--- src/rtl/ir_queue_pkg.sv ---
// Shared types and constants for the instruction register/queue: assembler
// states, the queued instruction entry and the length-code encoding.
package ir_pkg;

  localparam int IR_DW      = 8;
  localparam int IR_MAX_LEN = 3;
  localparam int IR_DEPTH   = 4;
  localparam int IR_LEN_W   = $clog2(IR_MAX_LEN);
  localparam int IR_CNT_W   = $clog2(IR_DEPTH + 1);
  localparam int IR_ARG_W   = (IR_MAX_LEN - 1) * IR_DW;

  localparam logic [IR_LEN_W-1:0] LEN_1B = IR_LEN_W'(0);
  localparam logic [IR_LEN_W-1:0] LEN_2B = IR_LEN_W'(1);
  localparam logic [IR_LEN_W-1:0] LEN_3B = IR_LEN_W'(2);

  typedef enum logic {
    ASM_OP,
    ASM_ARG
  } asm_state_e;

  typedef struct packed {
    logic [IR_DW-1:0]    insn;
    logic [IR_ARG_W-1:0] data;
    logic [IR_LEN_W-1:0] len;
    logic                illegal;
  } ir_entry_t;

  // Length codes past the last operand slot cannot be assembled.
  function automatic logic len_legal(input logic [IR_LEN_W-1:0] len);
    return int'(len) <= IR_MAX_LEN - 1;
  endfunction

endpackage

--- src/rtl/ir_queue_if.sv ---
// Fetch, opcode-decoder and decode-stage handshake bundle of the instruction
// queue. The queue uses the slave view; its environment uses the master view.
interface ir_queue_if
  import ir_pkg::*;
#(
  parameter int DW      = IR_DW,
  parameter int MAX_LEN = IR_MAX_LEN,
  parameter int DEPTH   = IR_DEPTH,
  parameter int LEN_W   = $clog2(MAX_LEN),
  parameter int CNT_W   = $clog2(DEPTH + 1)
) ();

  logic                    in_valid;
  logic [DW-1:0]           in_data;
  logic                    in_ready;

  logic [DW-1:0]           dec_op;
  logic [LEN_W-1:0]        dec_len;
  logic                    dec_ok;

  logic                    out_valid;
  logic                    out_ready;
  logic [DW-1:0]           out_insn;
  logic [(MAX_LEN-1)*DW-1:0] out_data;
  logic [LEN_W-1:0]        out_len;
  logic                    out_illegal;
  logic [CNT_W-1:0]        count;

  modport slave (
    input  in_valid, in_data, dec_len, dec_ok, out_ready,
    output in_ready, dec_op, out_valid, out_insn, out_data, out_len,
           out_illegal, count
  );

  modport master (
    output in_valid, in_data, dec_len, dec_ok, out_ready,
    input  in_ready, dec_op, out_valid, out_insn, out_data, out_len,
           out_illegal, count
  );

endinterface

--- src/rtl/ir_queue_fifo.sv ---
// Synchronous FIFO of instruction entries with flush; the head is presented
// straight from storage and forced to zero while the FIFO is empty.
module ir_fifo
  import ir_pkg::*;
#(
  parameter int DEPTH = IR_DEPTH,
  parameter int CNT_W = $clog2(DEPTH + 1)
) (
  input  logic             clk,
  input  logic             rst,
  input  logic             flush,
  input  logic             push,
  input  logic             pop,
  input  ir_entry_t        wr_entry,
  output ir_entry_t        head,
  output logic             head_valid,
  output logic             full,
  output logic [CNT_W-1:0] count
);

  localparam int PTR_W = $clog2(DEPTH);

  ir_entry_t        mem_q [DEPTH];
  ir_entry_t        mem_d [DEPTH];
  logic [PTR_W-1:0] wr_ptr_q, wr_ptr_d;
  logic [PTR_W-1:0] rd_ptr_q, rd_ptr_d;
  logic [CNT_W-1:0] count_q, count_d;
  logic             do_push, do_pop;

  assign full       = (count_q == CNT_W'(DEPTH));
  assign head_valid = (count_q != '0);
  assign head       = head_valid ? mem_q[rd_ptr_q] : '0;
  assign count      = count_q;
  assign do_push    = push && !full;
  assign do_pop     = pop && head_valid;

  always_comb begin
    mem_d    = mem_q;
    wr_ptr_d = wr_ptr_q;
    rd_ptr_d = rd_ptr_q;
    count_d  = count_q;
    if (flush) begin
      wr_ptr_d = '0;
      rd_ptr_d = '0;
      count_d  = '0;
    end else begin
      if (do_push) begin
        mem_d[wr_ptr_q] = wr_entry;
        wr_ptr_d        = wr_ptr_q + 1'b1;
      end
      if (do_pop) begin
        rd_ptr_d = rd_ptr_q + 1'b1;
      end
      // Simultaneous push and pop leaves occupancy unchanged.
      case ({do_push, do_pop})
        2'b10:   count_d = count_q + 1'b1;
        2'b01:   count_d = count_q - 1'b1;
        default: count_d = count_q;
      endcase
    end
  end

  always_ff @(posedge clk or negedge rst) begin
    if (!rst) begin
      for (int i = 0; i < DEPTH; i++) begin
        mem_q[i] <= '0;
      end
      wr_ptr_q <= '0;
      rd_ptr_q <= '0;
      count_q  <= '0;
    end else begin
      mem_q    <= mem_d;
      wr_ptr_q <= wr_ptr_d;
      rd_ptr_q <= rd_ptr_d;
      count_q  <= count_d;
    end
  end

endmodule

--- src/rtl/ir_queue.sv ---
// Instruction register and queue: assembles opcode plus operand bytes from the
// fetch stream and queues completed instructions for the decode stage.
module ir_queue
  import ir_pkg::*;
#(
  parameter int DW      = IR_DW,
  parameter int MAX_LEN = IR_MAX_LEN,
  parameter int DEPTH   = IR_DEPTH,
  parameter int LEN_W   = $clog2(MAX_LEN),
  parameter int CNT_W   = $clog2(DEPTH + 1)
) (
  input  logic        clk,
  input  logic        rst,
  input  logic        flush,
  ir_queue_if.slave   bus
);

  localparam int ARG_W = (MAX_LEN - 1) * DW;

  asm_state_e       state_q, state_d;
  logic [LEN_W-1:0] idx_q, idx_d;
  logic [LEN_W-1:0] len_q, len_d;
  logic [DW-1:0]    op_q, op_d;
  logic [ARG_W-1:0] args_q, args_d;
  logic [ARG_W-1:0] args_w;

  logic             in_ready;
  logic             accept;
  logic             push;
  ir_entry_t        entry;
  ir_entry_t        head;
  logic             fifo_full;
  logic [CNT_W-1:0] fifo_count;

  // Gated by rst so fetch sees no ready while the queue is held in reset.
  assign in_ready     = rst && !fifo_full && !flush;
  assign accept       = bus.in_valid && in_ready;
  assign bus.in_ready = in_ready;
  assign bus.dec_op   = (state_q == ASM_OP) ? (rst ? bus.in_data : '0) : op_q;

  always_comb begin
    state_d = state_q;
    idx_d   = idx_q;
    len_d   = len_q;
    op_d    = op_q;
    args_d  = args_q;
    push    = 1'b0;
    entry   = '0;
    args_w  = args_q;
    // Operand slot 1 occupies the most significant byte of the operand field.
    for (int k = 1; k < MAX_LEN; k++) begin
      if (idx_q == LEN_W'(k)) begin
        args_w[ARG_W-k*DW +: DW] = bus.in_data;
      end
    end
    if (flush) begin
      state_d = ASM_OP;
      idx_d   = '0;
      args_d  = '0;
    end else if (accept) begin
      case (state_q)
        ASM_OP: begin
          entry.insn = bus.in_data;
          if (!bus.dec_ok || !len_legal(bus.dec_len)) begin
            push          = 1'b1;
            entry.illegal = 1'b1;
          end else if (bus.dec_len == LEN_1B) begin
            push = 1'b1;
          end else begin
            op_d    = bus.in_data;
            len_d   = bus.dec_len;
            idx_d   = LEN_W'(1);
            args_d  = '0;
            state_d = ASM_ARG;
          end
        end
        ASM_ARG: begin
          if (idx_q == len_q) begin
            push          = 1'b1;
            entry.insn    = op_q;
            entry.data    = args_w;
            entry.len     = len_q;
            entry.illegal = 1'b0;
            state_d       = ASM_OP;
            idx_d         = '0;
            args_d        = '0;
          end else begin
            idx_d  = idx_q + 1'b1;
            args_d = args_w;
          end
        end
        default: state_d = ASM_OP;
      endcase
    end
  end

  always_ff @(posedge clk or negedge rst) begin
    if (!rst) begin
      state_q <= ASM_OP;
      idx_q   <= '0;
      len_q   <= '0;
      op_q    <= '0;
      args_q  <= '0;
    end else begin
      state_q <= state_d;
      idx_q   <= idx_d;
      len_q   <= len_d;
      op_q    <= op_d;
      args_q  <= args_d;
    end
  end

  ir_fifo #(
    .DEPTH (DEPTH),
    .CNT_W (CNT_W)
  ) u_fifo (
    .clk        (clk),
    .rst        (rst),
    .flush      (flush),
    .push       (push),
    .pop        (bus.out_ready),
    .wr_entry   (entry),
    .head       (head),
    .head_valid (bus.out_valid),
    .full       (fifo_full),
    .count      (fifo_count)
  );

  assign bus.out_insn    = head.insn;
  assign bus.out_data    = head.data;
  assign bus.out_len     = head.len;
  assign bus.out_illegal = head.illegal;
  assign bus.count       = fifo_count;

endmodule

--- src/flat_wrapper.sv ---
// flat-port wrapper written by rule: the top's interface ports become plain ports
module ir_queue_flat import ir_pkg::*;
#(
  parameter int DW      = IR_DW,
  parameter int MAX_LEN = IR_MAX_LEN,
  parameter int DEPTH   = IR_DEPTH,
  parameter int LEN_W   = $clog2(MAX_LEN),
  parameter int CNT_W   = $clog2(DEPTH + 1)
)
  (clk, rst, flush, bus_in_valid, bus_in_data, bus_dec_len, bus_dec_ok, bus_out_ready, bus_in_ready, bus_dec_op, bus_out_valid, bus_out_insn, bus_out_data, bus_out_len, bus_out_illegal, bus_count);
  ir_queue_if #(.DW(DW), .MAX_LEN(MAX_LEN), .DEPTH(DEPTH), .LEN_W(LEN_W), .CNT_W(CNT_W)) bus_i ();
  input  logic clk;
  input  logic rst;
  input  logic flush;
  input wire logic [$bits(bus_i.in_valid)-1:0] bus_in_valid;
  input wire logic [$bits(bus_i.in_data)-1:0] bus_in_data;
  input wire logic [$bits(bus_i.dec_len)-1:0] bus_dec_len;
  input wire logic [$bits(bus_i.dec_ok)-1:0] bus_dec_ok;
  input wire logic [$bits(bus_i.out_ready)-1:0] bus_out_ready;
  output wire logic [$bits(bus_i.in_ready)-1:0] bus_in_ready;
  output wire logic [$bits(bus_i.dec_op)-1:0] bus_dec_op;
  output wire logic [$bits(bus_i.out_valid)-1:0] bus_out_valid;
  output wire logic [$bits(bus_i.out_insn)-1:0] bus_out_insn;
  output wire logic [$bits(bus_i.out_data)-1:0] bus_out_data;
  output wire logic [$bits(bus_i.out_len)-1:0] bus_out_len;
  output wire logic [$bits(bus_i.out_illegal)-1:0] bus_out_illegal;
  output wire logic [$bits(bus_i.count)-1:0] bus_count;
  assign bus_i.in_valid = bus_in_valid;
  assign bus_i.in_data = bus_in_data;
  assign bus_i.dec_len = bus_dec_len;
  assign bus_i.dec_ok = bus_dec_ok;
  assign bus_i.out_ready = bus_out_ready;
  assign bus_in_ready = bus_i.in_ready;
  assign bus_dec_op = bus_i.dec_op;
  assign bus_out_valid = bus_i.out_valid;
  assign bus_out_insn = bus_i.out_insn;
  assign bus_out_data = bus_i.out_data;
  assign bus_out_len = bus_i.out_len;
  assign bus_out_illegal = bus_i.out_illegal;
  assign bus_count = bus_i.count;
  ir_queue #(.DW(DW), .MAX_LEN(MAX_LEN), .DEPTH(DEPTH), .LEN_W(LEN_W), .CNT_W(CNT_W)) u_core (.clk(clk), .rst(rst), .flush(flush), .bus(bus_i));
endmodule
--- config.mk ---
export PLATFORM = asap7
export DESIGN_NAME = ir_queue_flat
export DESIGN_NICKNAME = d
export VERILOG_FILES = /design/src/rtl/ir_queue_pkg.sv /design/src/rtl/ir_queue_if.sv /design/src/rtl/ir_queue_fifo.sv /design/src/rtl/ir_queue.sv /design/src/flat_wrapper.sv
export SDC_FILE = /design/constraint.sdc
export NUM_CORES = 1
export LEC_CHECK = 0
export BUFFER_PORTS_ARGS = -buffer_cell BUFx2_ASAP7_75t_R
export CAP_MARGIN = 40
export CORE_ASPECT_RATIO = 0.75
export CORE_MARGIN = 2.5
export CORE_UTILIZATION = 30
export CORNER = BC
export CTS_BUF_LIST = BUFx4_ASAP7_75t_R BUFx8_ASAP7_75t_R
export DETAILED_ROUTE_END_ITERATION = 16
export GPL_TIMING_DRIVEN = 0
export PLACE_DENSITY_LB_ADDON = 0.15
export SYNTH_ARGS = -nofsm -noshare
export SYNTH_HDL_FRONTEND = slang
export SYNTH_HIERARCHICAL = 1
export SYNTH_MINIMUM_KEEP_SIZE = 0
export SYNTH_SLANG_ARGS = --single-unit
--- constraint.sdc ---
# times in ps, capacitances in fF
create_clock -name clk -period 350 [get_ports clk]
set_clock_uncertainty 10 [all_clocks]
set_input_delay 70 -clock clk [delete_from_list [all_inputs] [get_ports clk]]
set_output_delay 70 -clock clk [all_outputs]
set_load 2 [all_outputs]
Word level (Yosys, flattened, before mapping)
Index checks and enable logic that the tools add are counted.
Storage, ports and cells
  bits in registers: 144
  input bits: 16
  output and inout port bits: 40
  word-level logic and storage cells: 115
Cells by class
  add/subtract/negate cells: 5
  $lt $le $gt $ge: 4
  equal/unequal tests: 8
  muxes and demuxes: 48
  bitwise gates (word level): 6
  reductions and logical operators: 20
Operators by type and width (number)
  $mux W27: 7
  $bwmux W108: 1
  $mux W16: 5
  $bmux W27 S2: 1
  $demux W27 S2: 1
  $mux W8: 4
  $pmux W16 S2: 1
  $mux W18: 1
  $mux W2: 9
  $pmux W8 S2: 1
  $mux W1: 11
  $add A2 B1 Y2 const B: 3
  $ge A3 B3 Y1 const B: 2
  $logic_and A1 B1 Y1: 6
  $ne A3 B3 Y1 const B: 2
  $not A2 Y3: 2
  $pmux W1 S2: 3
  $pmux W3 S2: 1
  $reduce_bool A2 Y1: 3
  $reduce_bool A3 Y1: 2
  $reduce_and A5 Y1: 1
  $eq A2 B1 Y1 const B: 2
  $eq A2 B2 Y1 const B: 2
  $logic_not A1 Y1: 4
  other kinds (13): 16

Longest topological paths before layout
Gate-level depths: netlist of the first run.
  depth in word-level cells: 11
  gate-level depth with buffers: 12
  depth with buffers taken out: 9

Cells and area by module
The synthesis of the first run kept the hierarchy.
Modules (own cells, without submodules)
  ir_fifo: times used 1, cells each 650, area each 91.023 um^2, sequential area each 43.594 um^2
  ir_queue: times used 1, cells each 208, area each 27.075 um^2, sequential area each 10.993 um^2

Least setup slack after synthesis of the first run
OpenSTA, ideal clock, no wires.
  path kind: input to register
  start point: in bus_dec_len[1]
  end point: reg u_core/u_fifo/mem_q[70] (netlist name)
  library setup time: 14.8 ps
  arrival time: 270.8 ps
  required time: 325.2 ps
  slack: 54.4 ps
  stages on the path: 9
  cell sequence: XOR2x2 AND3x1 BUFx2 INVx1 OA211x2 OA211x2 NAND2x2 BUFx2 AO21x1
On the way
  longest elaborated chain between the ends: 9
  elaborated cells on any way between the ends: 11
RTL lines
  start, declared: RTL line flat_wrapper.sv:17  | input wire logic [$bits(bus_i.dec_len)-1:0] bus_dec_len;
  $le A2 B2 Y1: RTL line ir_queue_pkg.sv:30  | return int'(len) <= IR_MAX_LEN - 1;
  $logic_not A1 Y1: RTL line ir_queue.sv:64  | if (!bus.dec_ok || !len_legal(bus.dec_len)) begin
  $logic_or A1 B1 Y1: RTL line ir_queue.sv:64
  $mux W1 *: RTL line ir_queue.sv:64
  $pmux W1 S2 *: RTL line ir_queue.sv:61  | case (state_q)
  $mux W1 *: RTL line ir_queue.sv:60  | end else if (accept) begin
  $mux W1 *: RTL line ir_queue.sv:56  | if (flush) begin
  net u_core.push: RTL line ir_queue.sv:29  | logic push;
  $logic_and A1 B1 Y1 *: RTL line ir_queue_fifo.sv:34  | assign do_push = push && !full;
  $reduce_and A2 Y1 (no line) *
  end signal, assigned: RTL line ir_queue_fifo.sv:72  | mem_q <= mem_d;
  end, declared: RTL line ir_queue_fifo.sv:23  | ir_entry_t mem_q [DEPTH];
The timed path passes the listed nets; every way through them passes the cells marked *.
A chain may end at the register's enable or synchronous reset.

Worst setup path after layout of the first run
  start point: in rst
  end point: reg u_core/u_fifo/mem_q[42] (netlist name)
On the way
  longest elaborated chain between the ends: 7
  elaborated cells on any way between the ends: 10
RTL lines
  start, declared: RTL line flat_wrapper.sv:13  | input logic rst;
  $logic_and A1 B1 Y1 (2 in a row): RTL line ir_queue.sv:36  | assign in_ready = rst && !fifo_full && !flush;
  $logic_and A1 B1 Y1: RTL line ir_queue.sv:37  | assign accept = bus.in_valid && in_ready;
  $mux W1: RTL line ir_queue.sv:60
  $mux W1: RTL line ir_queue.sv:56
  net u_core.push: RTL line ir_queue.sv:29
  $logic_and A1 B1 Y1: RTL line ir_queue_fifo.sv:34
  $reduce_and A2 Y1 (no line)
The timed path passes the listed nets, and every way through them passes these cells.

==> results of run 1 <==
[worst max path at each step]
stage | from | to | slack [ps] | cells after the start
global placement | rst | u_core/u_fifo/mem_q[17]$_DFFE_PN0P_ | -207 | 8
CTS | rst | u_core/u_fifo/mem_q[20]$_DFFE_PN0P_ | 8 | 9
finish | rst | u_core/u_fifo/mem_q[42]$_DFFE_PN0P_ | 22 | 9
detailed placement | rst | u_core/u_fifo/mem_q[12]$_DFFE_PN0P_ | -42 | 9
floorplan | bus_dec_len[1] | u_core/u_fifo/mem_q[70]$_DFFE_PN0P_ | 54 | 9
global route | rst | u_core/u_fifo/mem_q[41]$_DFFE_PN0P_ | 8 | 9
[per-layer routing]
metal | global-route usage | part of all wire | vias up
M2 | 0.167 | 0.47 | 5097
M6 | 0 | 0 | 0
M1 | - | - | 3242
M4 | 0.0213 | 0.091 | 51
M7 | 0 | 0 | -
M3 | 0.105 | 0.42 | 521
M5 | 0.0108 | 0.020 | 0
[placed cells by master (no fill, tap or decap), drive strengths merged, types with 31 or more instances in the layout]
master     Yosys  layout
TIEHI          2     144
AOI21         31      31
OA21          83      83
DFFASRHQN    144     144
OR3           59      59
AND3          45      45
NAND2         61      61
OA211         74      74
INV          123     132
BUF           68     147
AO21          91      91
[kinds of logic (layout without fill, tap and decap cells)]
family          count (synthesis)  count (layout)
simple gates                  205             205
xor+xnor                        6               6
other cells                     2             144
buf+inv                       191             279
compound gates                310             310
flops                         144             144
[through the flow]
| stage | total power (W) | hold WS (ps) |
|---|---|---|
| 3_3_place_gp | 0.000790 | 37.2 |
| 6_report | 0.00133 | 16.7 |
| 3_5_place_dp | 0.000795 | 36.5 |
| 5_1_grt | 0.00137 | 16.8 |
| 2_1_floorplan | 0.000721 | 32.9 |
| 4_1_cts | 0.00134 | 20.6 |
[flip-flops by register name (all words and copies together) (netlist names)]
name,flops
u_core/op_q,8
u_core/idx_q,2
u_core/u_fifo/rd_ptr_q,2
u_core/u_fifo/mem_q,108
u_core/args_q,16
u_core/u_fifo/wr_ptr_q,2
u_core/state_q,1
u_core/u_fifo/count,3
u_core/len_q,2
[repair_timing]
action / in CTS / in global routing
endpoints found under the hold margin: 0 / 0
gates resized for setup: 0 / 2
hold buffers: 0 / 0
endpoints found under the setup margin: 0 / 8
[worst reg2reg max path, delay by kind of cell (launching register included)]
family	cells	stage delay, ps
buffers and inverters	4	91
flip-flops	1	42
AND/OR/NAND/NOR	4	90
AO/OA/AOI/OAI	3	79
[report_power, final]
part | leakage, nW | internal (W) | switching [W]
clock network | 3.82 | 0.000295 | 0.000247
logic | 55.1 | 0.000142 | 0.000164
registers | 14.7 | 0.000440 | 0.0000390
[layout make-up]
cell class | count | area share
buffer | 68 | 0.0435
clock buffer | 22 | 0.0280
clock inverter | 9 | 0.00499
inverter | 123 | 0.0392
multi-input combinational | 521 | 0.379
sequential | 144 | 0.397
tap | 124 | 0.0263
tie | 144 | 0.0458
timing repair buffer | 57 | 0.0357
==> summary.md, run 1 <==
| Metric | Value |
|---|---|
| Number of global-route vias before repair | `7568` |
| IO Pins | `56` |
| Area occupied by registers | `54.6 sq um` |
| Largest net degree at the start of global routing | `42` |
| Reg2reg setup slack | `approximately 23 ps` |
| Setup crit end kind | `flip-flop` |
| Post-DP HPWL | `around 2.4 mm` |
| TritonCTS Sinks | `144` |
| Actual slew at the worst max-slew pin | `135 ps` |
| Die Y | `22.2 microns` |
| Maximum vdd drop | `3.03 mV` |
| Most instantiated flip-flop cell in the synthesis netlist | `DFFASRHQNx1_ASAP7_75t_R` |
| Cell count of the worst reg-to-reg path | `11` |
| Synthesized-area fraction occupied by ao, oa, aoi and oai cells | `0.275` |
| Final slew viol count | `0` |
| TritonCTS buffer count | `17` |
| Number of endpoints with negative hold slack in the final report | `0` |
| Synth Area per Inst | `about 0.14 sq um` |
| First-pass GRT wire length | `4.68 mm` |
| Sequential-to-total area share from yosys stat | `0.462` |
| # setup viols final | `0` |
| Number of cells in the finished layout apart from fillers | `1212` |
| Iteration-0 DRC count of the detailed router | `291` |
| Initial DRT Pass Iterations | `4` |
| Area enclosed by the die boundary | `619 sq um` |
| WL M3 | `1.34 mm` |
| Setup total negative slack | `0 ps` |
| Classification of the worst-slack hold path | `input pin to asynchronous set/reset pin` |
| Shortest period the worst path allows | `328 ps` |
| Status | `finished clean` |
| Worst path most repeated cell | `BUFx2_ASAP7_75t_R` |
| ANT cells | `0` |
| Startpoint of the worst-slack reg-to-reg timing path | `u_core/u_fifo/count[1]$_DFFE_PN0P_` |
| Combinational family with the most area after synthesis | `compound AO/OA/AOI/OAI gates` |
| Worst setup SP type | `input pin` |
| Xor/xnor share of the synthesized area | `0.00827` |
| Area of the mapped netlist | `118 sq um` |
| Post-layout net count | `~1100` |
| Power per Cell Area | `9660 nW/um^2` |
| Slowest cell delay on critical path | `44 ps` |
| Leak pwr | `73.7 nW` |
| Share of post-route cells with drive strength above 1 | `0.321` |
| Area used by multi-input combinational logic | `52.1 sq um` |
| Clock-pin slew on the worst setup and hold paths | `14 ps` |
| Global-route congestion overflow total | `0` |
| Cell taking the most area after synthesis | `DFFASRHQNx1_ASAP7_75t_R` |
| Achievable clock frequency | `3050 MHz` |
| Vias per inst | `7.35` |
| Share of the clock period used by the worst path after layout | `0.937` |
| Buffers from clock root to sink, at most | `2` |
| Cell types with the largest area share after synthesis | `DFFASRHQNx1_ASAP7_75t_R (46%), OA211x2_ASAP7_75t_R (7.3%), OA21x2_ASAP7_75t_R (7.2%), AO21x1_ASAP7_75t_R (6.7%), INVx1_ASAP7_75t_R (4.5%)` |
| Buf/Inv on CP | `4` |
| Post-CTS setup buffers | `0` |
| Count of input and output buffers | `54` |
| Via total after detailed routing | `8911` |
| CP required | `373 ps` |
| Simple-gate portion of the synthesized area | `0.157` |
| Async SR Flop Fraction | `1.00` |
| Worst path setup slack after routing | `22.2 ps` |
| Max FO, Critical Path | `41` |
| Amount of wire on M4 after detailed routing | `about 300 microns` |
| Unrepaired setup endpoints after global routing | `no` |
| Count of H-tree levels built during CTS | `4` |
| Max stage delay cell, worst path | `AND4x2_ASAP7_75t_R` |
| Cell Count Post-Placement | `1181` |
| CORE AREA | `382 sq um` |
| Routed length on M2 | `1.50 mm` |
| Kind of cell adding the most delay to the critical path | `buffers and inverters` |
| Arrival time of data at the critical path endpoint | `350 ps` |
| Reg2Reg Capture Point | `u_core/u_fifo/mem_q[42]$_DFFE_PN0P_` |
| Synthesis-stage register bit count | `144` |
| Average detailed-routed wire length per instance | `2.64 microns` |
| Max capacitance violation total | `0` |
| Number of library cell types mapped by synthesis | `37` |
| Class of the most critical setup path | `input pin to flip-flop` |
| Yosys Warn Count | `34` |
| Post-synthesis share of cell area spent on full adders, half adders and majority gates | `0` |
| Post-route cell area | `137 sq um` |
| GPL Wtd Cong | `0.551` |
| Standard-cell row count | `62` |
| Post-Place Cell Area | `between 100 and 150 sq um` |
| Root Driver | `BUFx8_ASAP7_75t_R` |
| Final routed wirelength across all metal layers | `3.20 mm` |
| Later-pin clock latency in the skew report | `~49 ps` |
| Fraction of the core area covered by cells at the end of the flow | `0.359` |
| Clock tree from TritonCTS | `done` |
| Number of instances in the synthesized netlist | `858` |
| Rel. slew slack | `0.578` |
| Starting density of the core | `0.309` |
| Post-synth top area share | `0.462` |
| Die Wd | `between 20 and 30 microns` |
| Total DRC errors in the routed layout | `0` |
| All-Layer GR Usage | `0.0621` |
| Post-place setup slack | `-41.5 ps` |
| Relative area change from synthesis to final layout | `16.4%` |
| Cell chain of the critical path | `BUFx3, BUFx16f, AND4x2, BUFx2, OA211x2, OAI21x1, NOR2x2, BUFx2, OA21x2` |
| Synth cell count leaders | `DFFASRHQNx1_ASAP7_75t_R (144), INVx1_ASAP7_75t_R (122), AO21x1_ASAP7_75t_R (90), OA21x2_ASAP7_75t_R (83), OA211x2_ASAP7_75t_R (74)` |
| Number of fill cells in the layout | `1929` |
| Dominant cell by count in the synthesized netlist | `DFFASRHQNx1_ASAP7_75t_R` |
| Final antenna-violating net count | `0` |
(Power assumes the default switching activity.)
==> run 2, diff against run 1 <==
GPL_TIMING_DRIVEN = 1   (was 0)
TNS_END_PERCENT = 1   (was default)
==> run 2 against run 1 <==
Effect of this change:
- sequential cell count did not move
- highest routed layer unchanged
- largest cell class unchanged
- worst setup slack got worse by 14 ps
- critical path type is now flip-flop to output pin
- first-iteration DRC count fell by 4.5%
- sequential share of layout area rose by 0.98 points
- final area fell by 2.4%
- count of clock-buffer cells in the layout rose by 3
- largest power group unchanged
==> summary.md, run 2 (synthesis results as in run 1) <==
| Metric | Value |
|---|---|
| Worst Hold Slack | `around 9.4 ps` |
| Cell chain of the critical path | `BUFx6f, NAND2x1, OA211x2, OA21x2, BUFx2` |
| Class of the most critical setup path | `flip-flop to output pin` |
| Number of global-route vias before repair | `~7500` |
| Largest registers | `u_core/u_fifo/mem_q (108), u_core/args_q (16), u_core/op_q (8)` |
| Maximum vdd drop | `~3.5 mV` |
| Actual slew at the worst max-slew pin | `185 ps` |
| Area enclosed by the die boundary | `just over 600 sq um` |
| Final antenna-violating net count | `0` |
| Die Y | `between 20 and 25 microns` |
| TritonCTS buffer count | `17` |
| Rel. slew slack | `0.422` |
| Number of endpoints with negative hold slack in the final report | `0` |
| Arrival time of data at the critical path endpoint | `262 ps` |
| CP required | `270 ps` |
| Via total after detailed routing | `roughly 9000` |
| First-pass GRT wire length | `4.77 mm` |
| Later-pin clock latency in the skew report | `between 40 and 50 ps` |
| TritonCTS Sinks | `about 140` |
| CTS Hold Bufs | `0` |
| Classification of the worst-slack hold path | `input pin to asynchronous set/reset pin` |
| Starting density of the core | `0.309` |
| Count of H-tree levels built during CTS | `4` |
| Clock-pin slew on the worst setup and hold paths | `around 12 ps` |
| Total DRC errors in the routed layout | `0` |
| Post-CTS setup buffers | `0` |
| Post-layout net count | `1055` |
| Initial DRT Pass Iterations | `4` |
| Routed length on M2 | `1.49 mm` |
| Die Wd | `~28 microns` |
| IO Pins | `56` |
| # setup viols final | `0` |
| Iteration-0 DRC count of the detailed router | `278` |
| Share of the clock period used by the worst path after layout | `0.976` |
| Setup total negative slack | `0 ps` |
| Commonest cells after routing, fill and taps aside | `DFFASRHQNx1_ASAP7_75t_R (144), TIEHIx1_ASAP7_75t_R (144), INVx1_ASAP7_75t_R (122), AO21x1_ASAP7_75t_R (90), OA21x2_ASAP7_75t_R (83)` |
| Max capacitance violation total | `0` |
| Status | `finished clean` |
| Shortest period the worst path allows | `342 ps` |
| Vias per inst | `roughly 7.5` |
| Power per Cell Area | `9760 nW/um^2` |
| WL M3 | `1.39 mm` |
| Kind of cell adding the most delay to the critical path | `flip-flops` |
| Root Driver | `BUFx8_ASAP7_75t_R` |
| Number of cells in the finished layout apart from fillers | `1175` |
| Post-DP HPWL | `2.12 mm` |
| Global-route congestion overflow total | `0` |
| Share of post-route cells with drive strength above 1 | `0.295` |
| Clock tree from TritonCTS | `done` |
| Final slew viol count | `0` |
| Reg2reg setup slack | `45 ps` |
| Amount of wire on M4 after detailed routing | `319 microns` |
| Unrepaired setup endpoints after global routing | `no` |
| All-Layer GR Usage | `0.0635` |
| Leak pwr | `a little over 70 nW` |
| Slowest cell delay on critical path | `90 ps` |
| Standard-cell row count | `62` |
| Max stage delay cell, worst path | `DFFASRHQNx1_ASAP7_75t_R` |
| Worst setup SP type | `flip-flop` |
| Achievable clock frequency | `between 2000 and 3000 MHz` |
| Buffers from clock root to sink, at most | `2` |
| Max FO, Critical Path | `24` |
| Relative area change from synthesis to final layout | `13.6%` |
| Count of input and output buffers | `55` |
| Final routed wirelength across all metal layers | `roughly 3.3 mm` |
| Largest net degree at the start of global routing | `between 100 and 150` |
| Buf/Inv on CP | `2` |
| Cell Count Post-Placement | `1144` |
| Max FFs per register | `roughly 110` |
| Average detailed-routed wire length per instance | `2.77 microns` |
| Setup crit end kind | `output pin` |
| ANT cells | `0` |
| CORE AREA | `382 sq um` |
| GPL Wtd Cong | `about 0.53` |
| Register with the most flip-flops | `u_core/u_fifo/mem_q` |
| # resized after CTS | `0` |
## run 2: cell types whose count changed in the layout (fill, tap and decap cells not counted), sizes merged
cell  delta
BUF     -34
INV      -3
## run 2: final cells by class
| class | count | area [sq um] |
|---|---|---|
| clock buffers | 25 | 4.01 |
| clock inverters | 6 | 0.394 |
| fillers | 1931 | 248 |
| inverters | 123 | 5.39 |
| multi-input cells | 521 | 52.1 |
| flip-flops and latches | 144 | 54.6 |
| well taps | 124 | 3.62 |
| tie cells | 144 | 6.30 |
| repair buffers | 88 | 7.79 |
## run 2: routing by layer
layer | up-vias | part of all wire | global-route usage
M6 | 0 | 0 | 0
M4 | 56 | 0.098 | 0.0283
M7 | - | 0 | 0
M3 | 460 | 0.42 | 0.105
M2 | 5132 | 0.46 | 0.167
M1 | 3169 | - | -
M5 | 0 | 0.019 | 0.0116
## run 2: power by group
part	switching (W)	leakage (nW)	internal [W]	total, W
registers	0.0000413	14.7	0.000441	0.000482
logic	0.000156	52.0	0.000137	0.000293
clock network	0.000238	3.67	0.000297	0.000534
total	0.000435	70.4	0.000875	0.00131
## run 2: worst paths after layout
| path | start | end | cells after the start |
|---|---|---|---|
| max | u_core/u_fifo/rd_ptr_q[0]$_DFFE_PN0P_ | bus_out_insn[6] | 5 |
| min | rst | u_core/args_q[7]$_DFFE_PN0P_ | 1 |
| max reg2reg | u_core/u_fifo/count[1]$_DFFE_PN0P_ | u_core/u_fifo/mem_q[81]$_DFFE_PN0P_ | 8 |
| min reg2reg | u_core/len_q[0]$_DFFE_PN0P_ | u_core/len_q[0]$_DFFE_PN0P_ | 1 |
| max in group asynchronous | rst | u_core/u_fifo/mem_q[87]$_DFFE_PN0P_ | 3 |
| min in group clk | flush | u_core/u_fifo/rd_ptr_q[0]$_DFFE_PN0P_ | 2 |
## run 2: through the flow
step	util	cell area (sq um)	setup slack [ps]	power, W
after floorplan	-	124	54.4	0.000721
after global placement	0.338	129	48.6	0.000784
after detailed placement	0.339	130	48.7	0.000786
after CTS	0.351	134	11.8	0.00132
after global routing	0.351	134	0.708	0.00136
final	0.351	134	8.48	0.00131
==> run 3, diff against run 2 <==
clock period = 310 ps   (was 350 ps; I/O delays follow)
==> run 3 against run 2 <==
Effect of this change:
- power grew 13%
- global-route usage down 0.16 points
- non-clock buffer count is 2 higher
- cell count up 0.26%
- critical endpoint is now bus_out_data[13]
- hold slack worse by 4.8 ps
- worst setup slack got worse by 0.23 ps
- core utilization is 0.10 points higher
- final area is 0.29% higher
- highest routed layer unchanged
- count of clock-buffer cells in the layout fell by 3
- largest power group unchanged
==> summary.md, run 3 (synthesis results as in run 1) <==
| Metric | Value |
|---|---|
| Worst path most repeated cell | `BUFx6f_ASAP7_75t_R` |
| Cell count of the worst reg-to-reg path | `9` |
| Initial DRT Pass Iterations | `3` |
| Worst path setup slack after routing | `8.25 ps` |
| Max FFs per register | `108` |
| Vias per inst | `7.46` |
| All-Layer GR Usage | `0.0619` |
| Die Wd | `27.9 microns` |
| TritonCTS Sinks | `144` |
| Max FO, Critical Path | `45` |
| Final antenna-violating net count | `0` |
| Largest registers | `u_core/u_fifo/mem_q (108), u_core/args_q (16), u_core/op_q (8)` |
| Power per Cell Area | `~11000 nW/um^2` |
| Area occupied by registers | `between 50 and 60 sq um` |
| Buffers from clock root to sink, at most | `2` |
| IO Pins | `56` |
| Area used by multi-input combinational logic | `52.2 sq um` |
| Global-route congestion overflow total | `0` |
| Cell chain of the critical path | `BUFx6f, BUFx6f, NAND2x1, OA211x2, OA21x2, BUFx2` |
| Routing layer with the top usage in global route | `M2` |
| Max capacitance violation total | `0` |
| Post-DP HPWL | `~2.1 mm` |
| TritonCTS buffer count | `17` |
| Setup total negative slack | `0 ps` |
| CORE AREA | `~380 sq um` |
| Count of H-tree levels built during CTS | `4` |
| Average detailed-routed wire length per instance | `2.69 microns` |
| Later-pin clock latency in the skew report | `~50 ps` |
| Clock tree from TritonCTS | `done` |
| Arrival time of data at the critical path endpoint | `230 ps` |
| Total DRC errors in the routed layout | `0` |
| Startpoint of the worst-slack reg-to-reg timing path | `u_core/u_fifo/count[0]$_DFFE_PN0P_` |
| Post-layout net count | `1057` |
| Buf/Inv on CP | `3` |
| Via total after detailed routing | `8790` |
| Rel. slew slack | `0.450` |
| Final slew viol count | `0` |
| Worst setup SP type | `flip-flop` |
| Max stage delay cell, worst path | `DFFASRHQNx1_ASAP7_75t_R` |
| GPL Wtd Cong | `between 0.5 and 0.6` |
| Count of input and output buffers | `55` |
| Standard-cell row count | `62` |
| Share of the clock period used by the worst path after layout | `0.973` |
| Final routed wirelength across all metal layers | `3.17 mm` |
| CP required | `238 ps` |
| Register with the most flip-flops | `u_core/u_fifo/mem_q` |
| ANT cells | `0` |
| Class of the most critical setup path | `flip-flop to output pin` |
| Relative area change from synthesis to final layout | `13.9%` |
| M2 GRT Util | `0.159` |
| Reg2Reg Capture Point | `u_core/u_fifo/mem_q[18]$_DFFE_PN0P_` |
| Global routing M3 resource utilization | `0.108` |
| Achievable clock frequency | `3310 MHz` |
| Clock-pin slew on the worst setup and hold paths | `about 14 ps` |
| Actual slew at the worst max-slew pin | `176 ps` |
| Slowest cell delay on critical path | `42 ps` |
| M4 Track Usage GR | `0.0260` |
| Setup crit end kind | `output pin` |
| Leak pwr | `70.9 nW` |
| First-pass GRT wire length | `4.67 mm` |
| Area enclosed by the die boundary | `619 sq um` |
| Kind of cell adding the most delay to the critical path | `buffers and inverters` |
| Reg2reg setup slack | `roughly 27 ps` |
| Post-route cell area | `135 sq um` |
| Number of global-route vias before repair | `7554` |
| Root Driver | `BUFx8_ASAP7_75t_R` |
| Largest net degree at the start of global routing | `84` |
| Unrepaired setup endpoints after global routing | `no` |
| CTS Hold Bufs | `0` |
| Post-Place Cell Area | `130 sq um` |
| Maximum vdd drop | `between 3 and 4 mV` |
| Commonest cells after routing, fill and taps aside | `DFFASRHQNx1_ASAP7_75t_R (144), TIEHIx1_ASAP7_75t_R (144), INVx1_ASAP7_75t_R (122), AO21x1_ASAP7_75t_R (90), OA21x2_ASAP7_75t_R (83)` |
| Classification of the worst-slack hold path | `input pin to asynchronous set/reset pin` |
| Shortest period the worst path allows | `~300 ps` |
| # setup viols final | `0` |
| Die Y | `22.2 microns` |
| Status | `finished clean` |
| Share of post-route cells with drive strength above 1 | `0.298` |
| Iteration-0 DRC count of the detailed router | `273` |
| Starting density of the core | `0.309` |
| Worst Hold Slack | `4.62 ps` |
| Number of fill cells in the layout | `1971` |
| Post-place setup slack | `approximately 19 ps` |
| Number of endpoints with negative hold slack in the final report | `0` |
==> run 3: per-stage QoR <==
stage,utilization,power (W),cells
floorplan,-,0.000814,1000
global placement,0.339,0.000880,1144
detailed placement,0.339,0.000883,1145
CTS,0.351,0.00149,1177
global route,0.352,0.00153,1178
finish,0.352,0.00148,1178
==> run 3: where the power goes <==
part | internal [W] | total (W) | leakage, nW | switching [W]
combinational | 0.000154 | 0.000331 | 52.5 | 0.000177
clock | 0.000326 | 0.000609 | 3.75 | 0.000283
sequential | 0.000497 | 0.000540 | 14.7 | 0.0000430
total | 0.000977 | 0.00148 | 70.9 | 0.000503
==> run 3: worst max path at each step <==
stage,from,to,depth (start not counted)
5_1_grt,u_core/u_fifo/count[1]$_DFFE_PN0P_,bus_out_data[13],5
4_1_cts,u_core/u_fifo/rd_ptr_q[0]$_DFFE_PN0P_,bus_out_data[13],5
2_1_floorplan,u_core/u_fifo/count[0]$_DFFE_PN0P_,u_core/u_fifo/mem_q[63]$_DFFE_PN0P_,12
3_3_place_gp,bus_dec_len[1],u_core/u_fifo/wr_ptr_q[1]$_DFFE_PN0P_,9
6_report,u_core/u_fifo/rd_ptr_q[0]$_DFFE_PN0P_,bus_out_data[13],6
3_5_place_dp,bus_dec_len[1],u_core/u_fifo/wr_ptr_q[1]$_DFFE_PN0P_,9
==> run 3: metal layers <==
metal | wire (microns) | up-vias | share of wire
M7 | 0 | - | 0
M6 | 0 | 0 | 0
M5 | 60 | 0 | 0.019
M4 | 263 | 48 | 0.083
M3 | 1360 | 381 | 0.43
M2 | 1480 | 5189 | 0.47
M1 | - | 3172 | -
==> run 3: layout make-up <==
type / instances / area share
Sequential cell: 144 / 0.406
Multi-Input combinational cell: 521 / 0.388
Timing Repair Buffer: 90 / 0.0592
Tie cell: 144 / 0.0468
Inverter: 123 / 0.0401
Clock buffer: 22 / 0.0281
Tap cell: 124 / 0.0269
Clock inverter: 10 / 0.00531
==> run 3: repair_timing <==
action                                  4_1_cts  5_1_grt
endpoints found under the setup margin        0       19
resized for setup                             0        1
setup buffers                                 0        1
